$ cat config.mk
export PLATFORM = ihp-sg13g2
export DESIGN_NAME = pulse_stretcher
export DESIGN_NICKNAME = d
export VERILOG_FILES = /design/src/rtl/pulse_stretcher.sv
export SDC_FILE = /design/constraint.sdc
export NUM_CORES = 1
export LEC_CHECK = 0
export BUFFER_PORTS_ARGS = -buffer_cell sg13g2_buf_2
export CAP_MARGIN = 20
export CORE_AREA = 18 18 81 84
export CTS_CLUSTER_SIZE = 7
export DETAILED_ROUTE_END_ITERATION = 10
export DIE_AREA = 0 0 99 102
export PLACE_DENSITY = 0.46
export RECOVER_POWER = 25
export SLEW_MARGIN = 20
export SYNTH_ARGS = -nofsm -noshare
export SYNTH_HDL_FRONTEND = slang
export SYNTH_SLANG_ARGS = --single-unit
$ cat constraint.sdc
create_clock -name clk -period 1.6 [get_ports clk]
set_input_delay 0.32 -clock clk [delete_from_list [all_inputs] [get_ports clk]]
set_output_delay 0.32 -clock clk [all_outputs]
set_load 0.005 [all_outputs]
$ cat src/rtl/pulse_stretcher.sv
// pulse_stretcher: turns single-cycle trigger pulses into fixed-width output
// pulses separated by a mandatory low gap. Triggers arriving while a pulse is
// in progress are counted and replayed in order; excess triggers are dropped
// and flagged on overflow.
//
// The internal FSM, down-counter and pending counter react on the edge that
// samples trig. All ports are then driven from a second register stage that
// copies that internal state. As a result, out rises on the edge after the
// triggering edge.
//
// Optional build macro: PULSE_STRETCH_RETRIG_EN
//   When defined, a trigger during the high phase reloads the high counter,
//   which extends the current pulse instead of queueing a new one.
module pulse_stretcher #(
  parameter int HIGH_CYCLES = 4,
  parameter int GAP_CYCLES  = 2,
  parameter int PEND_W      = 2
) (
  input  logic              clk,
  input  logic              rst,
  input  logic              trig,
  output logic              out,
  output logic              busy,
  output logic [PEND_W-1:0] pending,
  output logic              overflow
);

  localparam int MAX_CYC = (HIGH_CYCLES > GAP_CYCLES) ? HIGH_CYCLES : GAP_CYCLES;
  localparam int CNT_W   = (MAX_CYC > 1) ? $clog2(MAX_CYC) : 1;

  localparam logic [CNT_W-1:0]  CNT_ZERO  = {CNT_W{1'b0}};
  localparam logic [CNT_W-1:0]  CNT_ONE   = CNT_W'(1);
  localparam logic [CNT_W-1:0]  HIGH_LOAD = CNT_W'(HIGH_CYCLES - 1);
  localparam logic [CNT_W-1:0]  GAP_LOAD  = CNT_W'(GAP_CYCLES - 1);
  localparam logic [PEND_W-1:0] PEND_ZERO = {PEND_W{1'b0}};
  localparam logic [PEND_W-1:0] PEND_ONE  = PEND_W'(1);
  localparam logic [PEND_W-1:0] PEND_MAX  = {PEND_W{1'b1}};

  typedef enum logic [1:0] {
    ST_IDLE = 2'd0,
    ST_HIGH = 2'd1,
    ST_GAP  = 2'd2
  } state_e;

  // Internal state (updated on the edge that samples trig)
  state_e              state_q, state_d;
  logic [CNT_W-1:0]    cnt_q, cnt_d;
  logic [PEND_W-1:0]   pend_q, pend_d;
  logic                drop_q, drop_d;

  // Output register stage
  logic                out_q, out_d;
  logic                busy_q, busy_d;
  logic [PEND_W-1:0]   pending_q, pending_d;
  logic                overflow_q, overflow_d;

  // Add a trigger to the pending count. Bit PEND_W of the result is set
  // when the count is already full and the trigger must be dropped.
  function automatic logic [PEND_W:0] enqueue(input logic [PEND_W-1:0] p,
                                              input logic              t);
    logic [PEND_W:0] res;
    if (!t) begin
      res = {1'b0, p};
    end else if (p == PEND_MAX) begin
      res = {1'b1, p};
    end else begin
      res = {1'b0, p + PEND_ONE};
    end
    return res;
  endfunction

  // Next-state logic for the FSM, the phase counter and the pending count
  always_comb begin
    state_d = state_q;
    cnt_d   = cnt_q;
    pend_d  = pend_q;
    drop_d  = 1'b0;
    case (state_q)
      ST_IDLE: begin
        if (trig) begin
          state_d = ST_HIGH;
          cnt_d   = HIGH_LOAD;
        end else begin
          state_d = ST_IDLE;
        end
        pend_d = PEND_ZERO;
      end
      ST_HIGH: begin
`ifdef PULSE_STRETCH_RETRIG_EN
        if (trig) begin
          cnt_d = HIGH_LOAD;
        end else if (cnt_q == CNT_ZERO) begin
          state_d = ST_GAP;
          cnt_d   = GAP_LOAD;
        end else begin
          cnt_d = cnt_q - CNT_ONE;
        end
`else
        {drop_d, pend_d} = enqueue(pend_q, trig);
        if (cnt_q == CNT_ZERO) begin
          state_d = ST_GAP;
          cnt_d   = GAP_LOAD;
        end else begin
          cnt_d = cnt_q - CNT_ONE;
        end
`endif
      end
      ST_GAP: begin
        if (cnt_q == CNT_ZERO) begin
          // A trigger on the replay edge offsets the replay, so the net pending
          // count is unchanged and no overflow is raised, even when full.
          if (trig) begin
            state_d = ST_HIGH;
            cnt_d   = HIGH_LOAD;
            pend_d  = pend_q;
          end else if (pend_q != PEND_ZERO) begin
            state_d = ST_HIGH;
            cnt_d   = HIGH_LOAD;
            pend_d  = pend_q - PEND_ONE;
          end else begin
            state_d = ST_IDLE;
            cnt_d   = CNT_ZERO;
            pend_d  = PEND_ZERO;
          end
        end else begin
          cnt_d            = cnt_q - CNT_ONE;
          {drop_d, pend_d} = enqueue(pend_q, trig);
        end
      end
      default: begin
        state_d = ST_IDLE;
        cnt_d   = CNT_ZERO;
        pend_d  = PEND_ZERO;
        drop_d  = 1'b0;
      end
    endcase
  end

  // Output stage values decoded from the current internal state
  always_comb begin
    out_d      = (state_q == ST_HIGH);
    busy_d     = (state_q != ST_IDLE);
    pending_d  = pend_q;
    overflow_d = drop_q;
  end

  // Internal state registers; async reset clears everything immediately
  always_ff @(posedge clk or posedge rst) begin
    if (rst) begin
      state_q <= ST_IDLE;
      cnt_q   <= CNT_ZERO;
      pend_q  <= PEND_ZERO;
      drop_q  <= 1'b0;
    end else begin
      state_q <= state_d;
      cnt_q   <= cnt_d;
      pend_q  <= pend_d;
      drop_q  <= drop_d;
    end
  end

  // Registered outputs
  always_ff @(posedge clk or posedge rst) begin
    if (rst) begin
      out_q      <= 1'b0;
      busy_q     <= 1'b0;
      pending_q  <= PEND_ZERO;
      overflow_q <= 1'b0;
    end else begin
      out_q      <= out_d;
      busy_q     <= busy_d;
      pending_q  <= pending_d;
      overflow_q <= overflow_d;
    end
  end

  assign out      = out_q;
  assign busy     = busy_q;
  assign pending  = pending_q;
  assign overflow = overflow_q;

endmodule

==> metrics.txt, run 1 <==
status=finished, final reports clean; Root Buffer=buf_2; nets=74; first-pass GRT wire length=2400 µm; Top Ports=8; Period minus WS final=0.864 ns; CP bufs+invs=1; Startpoint Class=flip-flop; Die W=99 µm; remaining antenna violation count=0; Setup-failing EPs final=0; Pwr Total=0.969 mW; Hold Path Cell Cnt=0; post-synthesis xor/xnor area fraction=1.40%; final period utilization=54.0%; vias in the first global route=427; die area=10100 µm²; Max-slew headroom=92.8%; drt first pass iters=4; area growth from synthesis to layout=8.60%; syn nets=60; post-synthesis compound-gate area fraction=11.1%; distinct cell type count after synthesis=19; post_cts resized=0; simple-gate share of the synthesized area=20.5%; CTS buffer count=3; die height=102 µm; RSZ-0062 raised after global routing=no; Max Slew Vio Count=0; setup TNS=0 ns; Max Cap Viol=0; Final Hold Viols=0; Data arrival, critical path=0.90 ns; initial antenna violation count=0; crit-path max FO=8; clock latency at the later pin of the worst-skew pair=0.16 ns; global route overflow=0; Avg Inst Size Synth=18.1 µm²; most frequent cells in the layout=dfrbpq_1, buf_2, o21ai_1; Worst Max-Slew Pin Slew=0.180 ns; hold_ws=0.202 ns; largest net degree at the start of global routing=9; VDD IR max=0.00186 V; CP max stage delay=0.19 ns; Pwr per Cell Area=863 nW/µm²; postcts setup bufs=0; clock slew at reported path FFs=0.06 ns; max-fanout violation count=0; final WL=1410 µm; Initial Util=25.8%; path category of the worst min-delay check=reg -> reg; CP delay by family, top=simple AND/OR/NAND/NOR gates; worst setup path class=reg -> reg; CP endpoint kind=flip-flop; Critical Path RT=1.63 ns; GPL Wtd Cong=0.452; layout cell share with drive strength beyond 1=20.3%; slowest library cell on the worst path=dfrbpq_1; LEAKAGE=184 nW; DRC=0; cts hold-fix bufs=0; Worst Skew=0.000131 ns; Tap Count=0; GRT Util Overall=2.21%; Peak Freq=1160 MHz; CTS sink cnt=12; Post-Syn Area=1030 µm²; CTS tree=built; vias=414; DP Wirelength=1070 µm; htree depth=1; fin area=1120 µm²; Ant. Diodes=0; core area=4010 µm²; crit-path cells=buf_1 > nand2b_1 > or2_1 > a221oi_1; reg2reg path depth=4; row count=17; Yosys reg bits=12; most common cell after layout, fill and taps aside=dfrbpq_1; largest family of logic cells by synthesized area=simple AND/OR/NAND/NOR gates; Main synth FF type=dfrbpq_1; mux cell area share after synthesis=5.26%; Avg WL per Cell=20.4 µm; filler instances=278; clock buffer depth=2; Worst path depth=4; synthesized instance count=57; placed cell areas=1100 µm²; vias per cell=6.00; Yosys warning total=1; Port-buffer cells=7; initial drt markers=16; sequential-to-total area share from yosys stat=56.8%
cell usage after synthesis (2+ instances only):
library cell,instances,area share (%)
a21oi_1,2,1.8
nand2b_1,5,4.4
or2_1,3,2.6
o21ai_1,9,7.9
mux2_1,3,5.3
dfrbpq_1,12,57
nand3_1,2,1.8
inv_1,5,2.6
and2_1,2,1.8
nor2_1,3,2.1
nand2_1,3,2.1
layout make-up:
| type | count | area (µm²) | share of cell area (%) |
|---|---|---|---|
| sequential | 12 | 588 | 52.3 |
| inverter | 5 | 27.2 | 2.42 |
| multi-input combinational | 39 | 396 | 35.2 |
| timing repair buffer | 10 | 85.3 | 7.59 |
| clock buffer | 3 | 27.2 | 2.42 |
final timing paths:
| kind | startpoint | end | slack (ns) |
|---|---|---|---|
| worst max-delay path | state_q[1] | pend_q[1] | 0.74 |
| worst min-delay path | drop_q | overflow | 0.20 |
| worst max register to register | state_q[1] | pend_q[1] | 0.74 |
| worst min register to register | drop_q | overflow | 0.20 |
| max in group asynchronous | rst | overflow | 0.87 |
| min in group asynchronous | rst | busy | 0.50 |
layer usage:
metal   wire, µm  global-route usage [%]  vias to the layer above
Metal1         -                       -                      223
Metal2       675                    4.89                      189
Metal3       725                    4.01                        2
Metal4         8                       0                        0
Metal5         0                       0                        -
metrics by stage:
stage / utilization, % / instances / worst slack, ns
floorplan: - / 57 / 0.788
global placement: 27.3 / 66 / 0.668
detailed placement: 27.3 / 66 / 0.653
CTS: 28.0 / 69 / 0.735
global route: 28.0 / 69 / 0.657
finish: 28.0 / 69 / 0.736
report_power, final:
part / internal (mW) / total, mW / switching [mW]
clock: 0.0375 / 0.0945 / 0.0568
sequential: 0.551 / 0.611 / 0.0593
combinational: 0.138 / 0.264 / 0.126
kinds of logic (layout without fill, tap and decap cells):
family                    after synthesis  count (layout)
and+or+nand+nor                        23              23
AOI/OAI and AO/OA                      12              12
DFF                                    12              12
buffers and inverters                   6              18
muxes                                   3               3
xor gates and xnor gates                1               1
state kept, by name, indices dropped and copies added (netlist names):
name      flops
overflow      1
out           1
state_q       2
cnt_q         2
busy          1
pend_q        2
pending       2
drop_q        1
(Power assumes the default switching activity.)
==> inputs of run 2 (changes only) <==
- clock period: 1.6 -> 0.9 ns (I/O delays scaled with it)
==> metrics.txt, run 2 (synthesis gave the netlist of run 1 again) <==
filler instances=277 (-0.36%); Critical Path RT=0.94 ns (-0.69 ns); post_cts resized=0 (unchanged); largest net degree at the start of global routing=9 (unchanged); Avg WL per Cell=20.0 µm (-2.1%); vias=419 (+1.2%); Peak Freq=1230 MHz (+6.2%); global route overflow=0 (unchanged); layout cell share with drive strength beyond 1=21.4% (+1.1 points); final period utilization=90.4% (+36 points); Max-slew headroom=93.8% (+0.98 points); setup TNS=0 ns (unchanged); most frequent cells in the layout=dfrbpq_1, buf_2, o21ai_1; CTS buffer count=3 (unchanged); VDD IR max=0.00572 V (+210%); GPL Wtd Cong=0.453 (about the same); nets=75 (+1.4%); Max Cap Viol=0 (unchanged); drt first pass iters=4 (unchanged); remaining antenna violation count=0 (unchanged); worst setup path class=reg -> reg; Period minus WS final=0.813 ns (-0.0507 ns); storage element area=588 µm² (unchanged); initial drt markers=24 (+8); Metal4 Use GR=0% (unchanged); most common cell after layout, fill and taps aside=dfrbpq_1; cts hold-fix bufs=0 (unchanged); clock slew at reported path FFs=0.06 ns (about the same); crit-path max FO=5 (-3); DP Wirelength=1080 µm (+1.6%); CTS tree=built; Metal2 Use GR=5.55% (+0.66 points); Multi-input gate area=396 µm² (unchanged); Pwr per Cell Area=1500 nW/µm² (+74%); Final Hold Viols=0 (unchanged); status=finished, final reports clean; Data arrival, critical path=0.85 ns (-0.05 ns); Die W=99 µm (unchanged); Top Ports=8 (unchanged); Metal3 GRT Util=3.90% (-0.11 points); vias in the first global route=450 (+5.4%); grt peak-use layer=Metal2; area growth from synthesis to layout=10.9%; Ant. Diodes=0 (unchanged); core area=4010 µm² (unchanged); Max Slew Vio Count=0 (unchanged); Worst Skew=0.00299 ns (+0.00286 ns); die area=10100 µm² (unchanged); clock latency at the later pin of the worst-skew pair=0.16 ns (about the same); GRT Util Overall=2.33% (+0.11 points); LEAKAGE=182 nW (-0.70%); first-pass GRT wire length=2560 µm (+6.9%); Pwr Total=1.72 mW (+78%); die height=102 µm (unchanged); path category of the worst min-delay check=reg -> reg; max-fanout violation count=0 (unchanged); final WL=1400 µm (-0.64%); Initial Util=25.8% (unchanged); vias per cell=5.99 (-0.24%); RSZ-0062 raised after global routing=no; DRC=0 (unchanged); postcts setup bufs=0 (unchanged); CTS sink cnt=12 (unchanged); CP endpoint kind=flip-flop; row count=17 (unchanged); Port-buffer cells=7 (unchanged); initial antenna violation count=0 (unchanged); clock buffer depth=2 (unchanged); Root Buffer=buf_2; htree depth=1 (unchanged); Setup-failing EPs final=0 (unchanged); Worst Max-Slew Pin Slew=0.155 ns (-0.0245 ns); Tap Count=0 (unchanged); Startpoint Class=flip-flop
[run 2: cell types whose count changed in the layout (fill, tap and decap cells not counted)]
cell   before  now
buf_8       0    1
[run 2: worst paths after layout]
| kind | start | endpoint | slack (ns) | cells after the start |
|---|---|---|---|---|
| min | drop_q | overflow | 0.21 | 0 |
| min reg2reg | drop_q | overflow | 0.21 | 0 |
| max | cnt_q[0] | pend_q[0] | 0.09 | 4 |
| max in group asynchronous | rst | overflow | 0.44 | 3 |
| max reg2reg | cnt_q[0] | pend_q[0] | 0.09 | 4 |
| min in group asynchronous | rst | busy | 0.33 | 2 |
[run 2: cell type report]
class,instances,area share (%)
Clock buffer,3,2.37
Inverter,5,2.37
Multi-Input combinational cell,39,34.5
Sequential cell,12,51.3
Timing Repair Buffer,11,9.49
[run 2: power breakdown]
part           total (mW)  switching, mW  internal, mW
registers            1.07         0.0863         0.981
clock network       0.165         0.0985        0.0666
logic               0.487          0.234         0.253
[run 2: metrics by stage]
stage | util [%] | hold slack (ns) | setup slack, ns | area (µm²) | instances
floorplan | - | 0.184 | 0.157 | 1030 | 57
global placement | 27.9 | 0.185 | 0.0948 | 1120 | 67
detailed placement | 27.9 | 0.186 | 0.0978 | 1120 | 67
CTS | 28.6 | 0.208 | 0.0792 | 1150 | 70
global route | 28.6 | 0.211 | 0.00978 | 1150 | 70
finish | 28.6 | 0.206 | 0.0866 | 1150 | 70
[run 2: critical path: stages, from the launching register on]
cell	delay [ns]
dfrbpq_1	0.23
nor2_2	0.09
mux2_1	0.17
mux2_1	0.12
o21ai_1	0.08
[run 2: routing by layer]
metal / up-vias / routed length [µm] / part of all wire (%)
Metal3: 4 / 650 / 46
Metal4: 0 / 8 / 0.57
Metal1: 226 / - / -
Metal2: 189 / 741 / 53
Metal5: - / 0 / 0
==> inputs of run 3 (changes only) <==
- ABC_AREA: unset -> 1
==> metrics.txt, run 3 <==
Metal4 Use GR=0% (unchanged); Data arrival, critical path=0.87 ns (+0.02 ns); initial antenna violation count=0 (unchanged); distinct cell type count after synthesis=14 (-5); first-pass GRT wire length=2460 µm (-4.2%); remaining antenna violation count=0 (unchanged); area share of the largest cell type after synthesis=57.4% (+0.60 points); Main synth FF type=dfrbpq_1; Avg WL per Cell=19.1 µm (-4.4%); sequential-to-total area share from yosys stat=57.4% (+0.60 points); Pwr per Cell Area=1470 nW/µm² (-2.2%); Metal2 Use GR=6.44% (+0.89 points); Top Ports=8 (unchanged); drt first pass iters=4 (unchanged); Die W=99 µm (unchanged); Ant. Diodes=0 (unchanged); synth cell count leaders=dfrbpq_1, nor2_1, nand2_1, inv_1, nor2_2; Final Hold Viols=0 (unchanged); slowest library cell on the worst path=dfrbpq_1; die height=102 µm (unchanged); Setup-failing EPs final=0 (unchanged); synthesized instance count=65 (+14%); clock buffer depth=2 (unchanged); status=finished, final reports clean; Port-buffer cells=7 (unchanged); clock latency at the later pin of the worst-skew pair=0.17 ns (about the same); CTS tree=built; filler instances=282 (+1.8%); CTS sink cnt=12 (unchanged); global route overflow=0 (unchanged); final period utilization=91.8% (+1.4 points); CP delay by family, top=simple AND/OR/NAND/NOR gates; layout cell share with drive strength beyond 1=28.2% (+6.8 points); GRT Util Overall=2.33% (unchanged); Startpoint Class=flip-flop; CP max stage delay=0.28 ns (+0.05 ns); Worst Skew=0.00155 ns (-0.00144 ns); hold_ws=0.203 ns (-0.00283 ns); RSZ-0062 raised after global routing=no; clock slew at reported path FFs=0.07 ns (about the same); vias in the first global route=433 (-3.8%); max-fanout violation count=0 (unchanged); CP endpoint kind=flip-flop; GPL Wtd Cong=0.436 (-3.8%); Root Buffer=buf_2; Multi-input gate area=379 µm² (-4.1%); Tap Count=0 (unchanged); setup TNS=0 ns (unchanged); path category of the worst min-delay check=reg -> reg; Worst Max-Slew Pin Slew=0.155 ns (-0.0000217 ns); Max Cap Viol=0 (unchanged); Max Slew Vio Count=0 (unchanged); CP bufs+invs=1 (+1); Yosys warning total=1 (unchanged); initial drt markers=49 (+100%); row count=17 (unchanged); vias=411 (-1.9%); LEAKAGE=181 nW (-0.90%); cell mode on critical path=nor2_2; DRC=0 (unchanged); Synth area leaders=dfrbpq_1, nor2_1, nand2_1, nor2_2, inv_1; htree depth=1 (unchanged); VDD IR max=0.00254 V (-56%); crit-path max FO=6 (+1); Max-slew headroom=93.8% (about the same); Metal3 GRT Util=3.20% (-0.71 points); final WL=1490 µm (+6.5%); non-filler instance count after layout=78 (+11%); Avg Inst Size Synth=15.7 µm² (-13%); grt peak-use layer=Metal2; crit-path cells=inv_4 > nor2_2 > nand2_2 > nor2_2 > nor2_2 > o21ai_1; area leader, netlist=dfrbpq_1; nets=83 (+11%); worst setup path class=reg -> reg; total placed cells including tap cells=75 (+12%); core area=4010 µm² (unchanged); Critical Path RT=0.94 ns (about the same); CTS buffer count=3 (unchanged); most frequent cells in the layout=nor2_1, dfrbpq_1, nand2_1, buf_2, inv_1; postcts setup bufs=0 (unchanged); syn nets=68 (+13%); Post-Syn Area=1020 µm² (-1.1%); Yosys reg bits=12 (unchanged); post_cts resized=0 (unchanged); Peak Freq=1210 MHz (-1.5%); storage element area=588 µm² (unchanged); Period minus WS final=0.826 ns (+0.0127 ns); Initial Util=25.5% (-0.27 points); area growth from synthesis to layout=12.6%; largest net degree at the start of global routing=9 (unchanged); cts hold-fix bufs=0 (unchanged); die area=10100 µm² (unchanged); DP Wirelength=1210 µm (+12%); vias per cell=5.27 (-12%)
## run 3: cell families (layout without fill, tap and decap cells)
logic type      Yosys count  in the layout  share of synthesized area (%)
compound gates            7              7                           6.21
simple gates             37             37                           30.9
buf+inv                   9             22                           5.50
flops                    12             12                           57.4
## run 3: final timing paths
check | start | endpoint | slack (ns) | cells past startpoint
min | drop_q | overflow | 0.20 | 0
min in group asynchronous | rst | pending[0] | 0.32 | 2
max | state_q[1] | state_q[0] | 0.07 | 6
max reg2reg | state_q[1] | state_q[0] | 0.07 | 6
min reg2reg | drop_q | overflow | 0.20 | 0
max in group asynchronous | rst | state_q[1] | 0.46 | 3
## run 3: final cells by class
cell class,instances,area share (%)
timing repair buffer,10,8.82
sequential,12,51.0
inverter,9,4.88
multi-input combinational,44,32.9
clock buffer,3,2.36
## run 3: report_power, final
| group | switching [mW] | total, mW | internal [mW] |
|---|---|---|---|
| sequential | 0.0833 | 1.07 | 0.985 |
| clock | 0.105 | 0.172 | 0.0668 |
| combinational | 0.257 | 0.449 | 0.192 |
| total | 0.446 | 1.69 | 1.24 |
## run 3: through the flow
step	total power [mW]	utilization, %	area [µm²]	worst slack, ns
after global placement	1.54	28.1	1120	0.0835
final	1.69	28.7	1150	0.0739
after floorplan	1.37	-	1020	0.201
after detailed placement	1.54	28.1	1120	0.0908
after global routing	1.80	28.7	1150	0.0257
after CTS	1.71	28.7	1150	0.0755
## run 3: layer usage
layer,share of wire (%),wire length [µm]
Metal2,61,909
Metal4,0,0
Metal3,39,581
Metal5,0,0
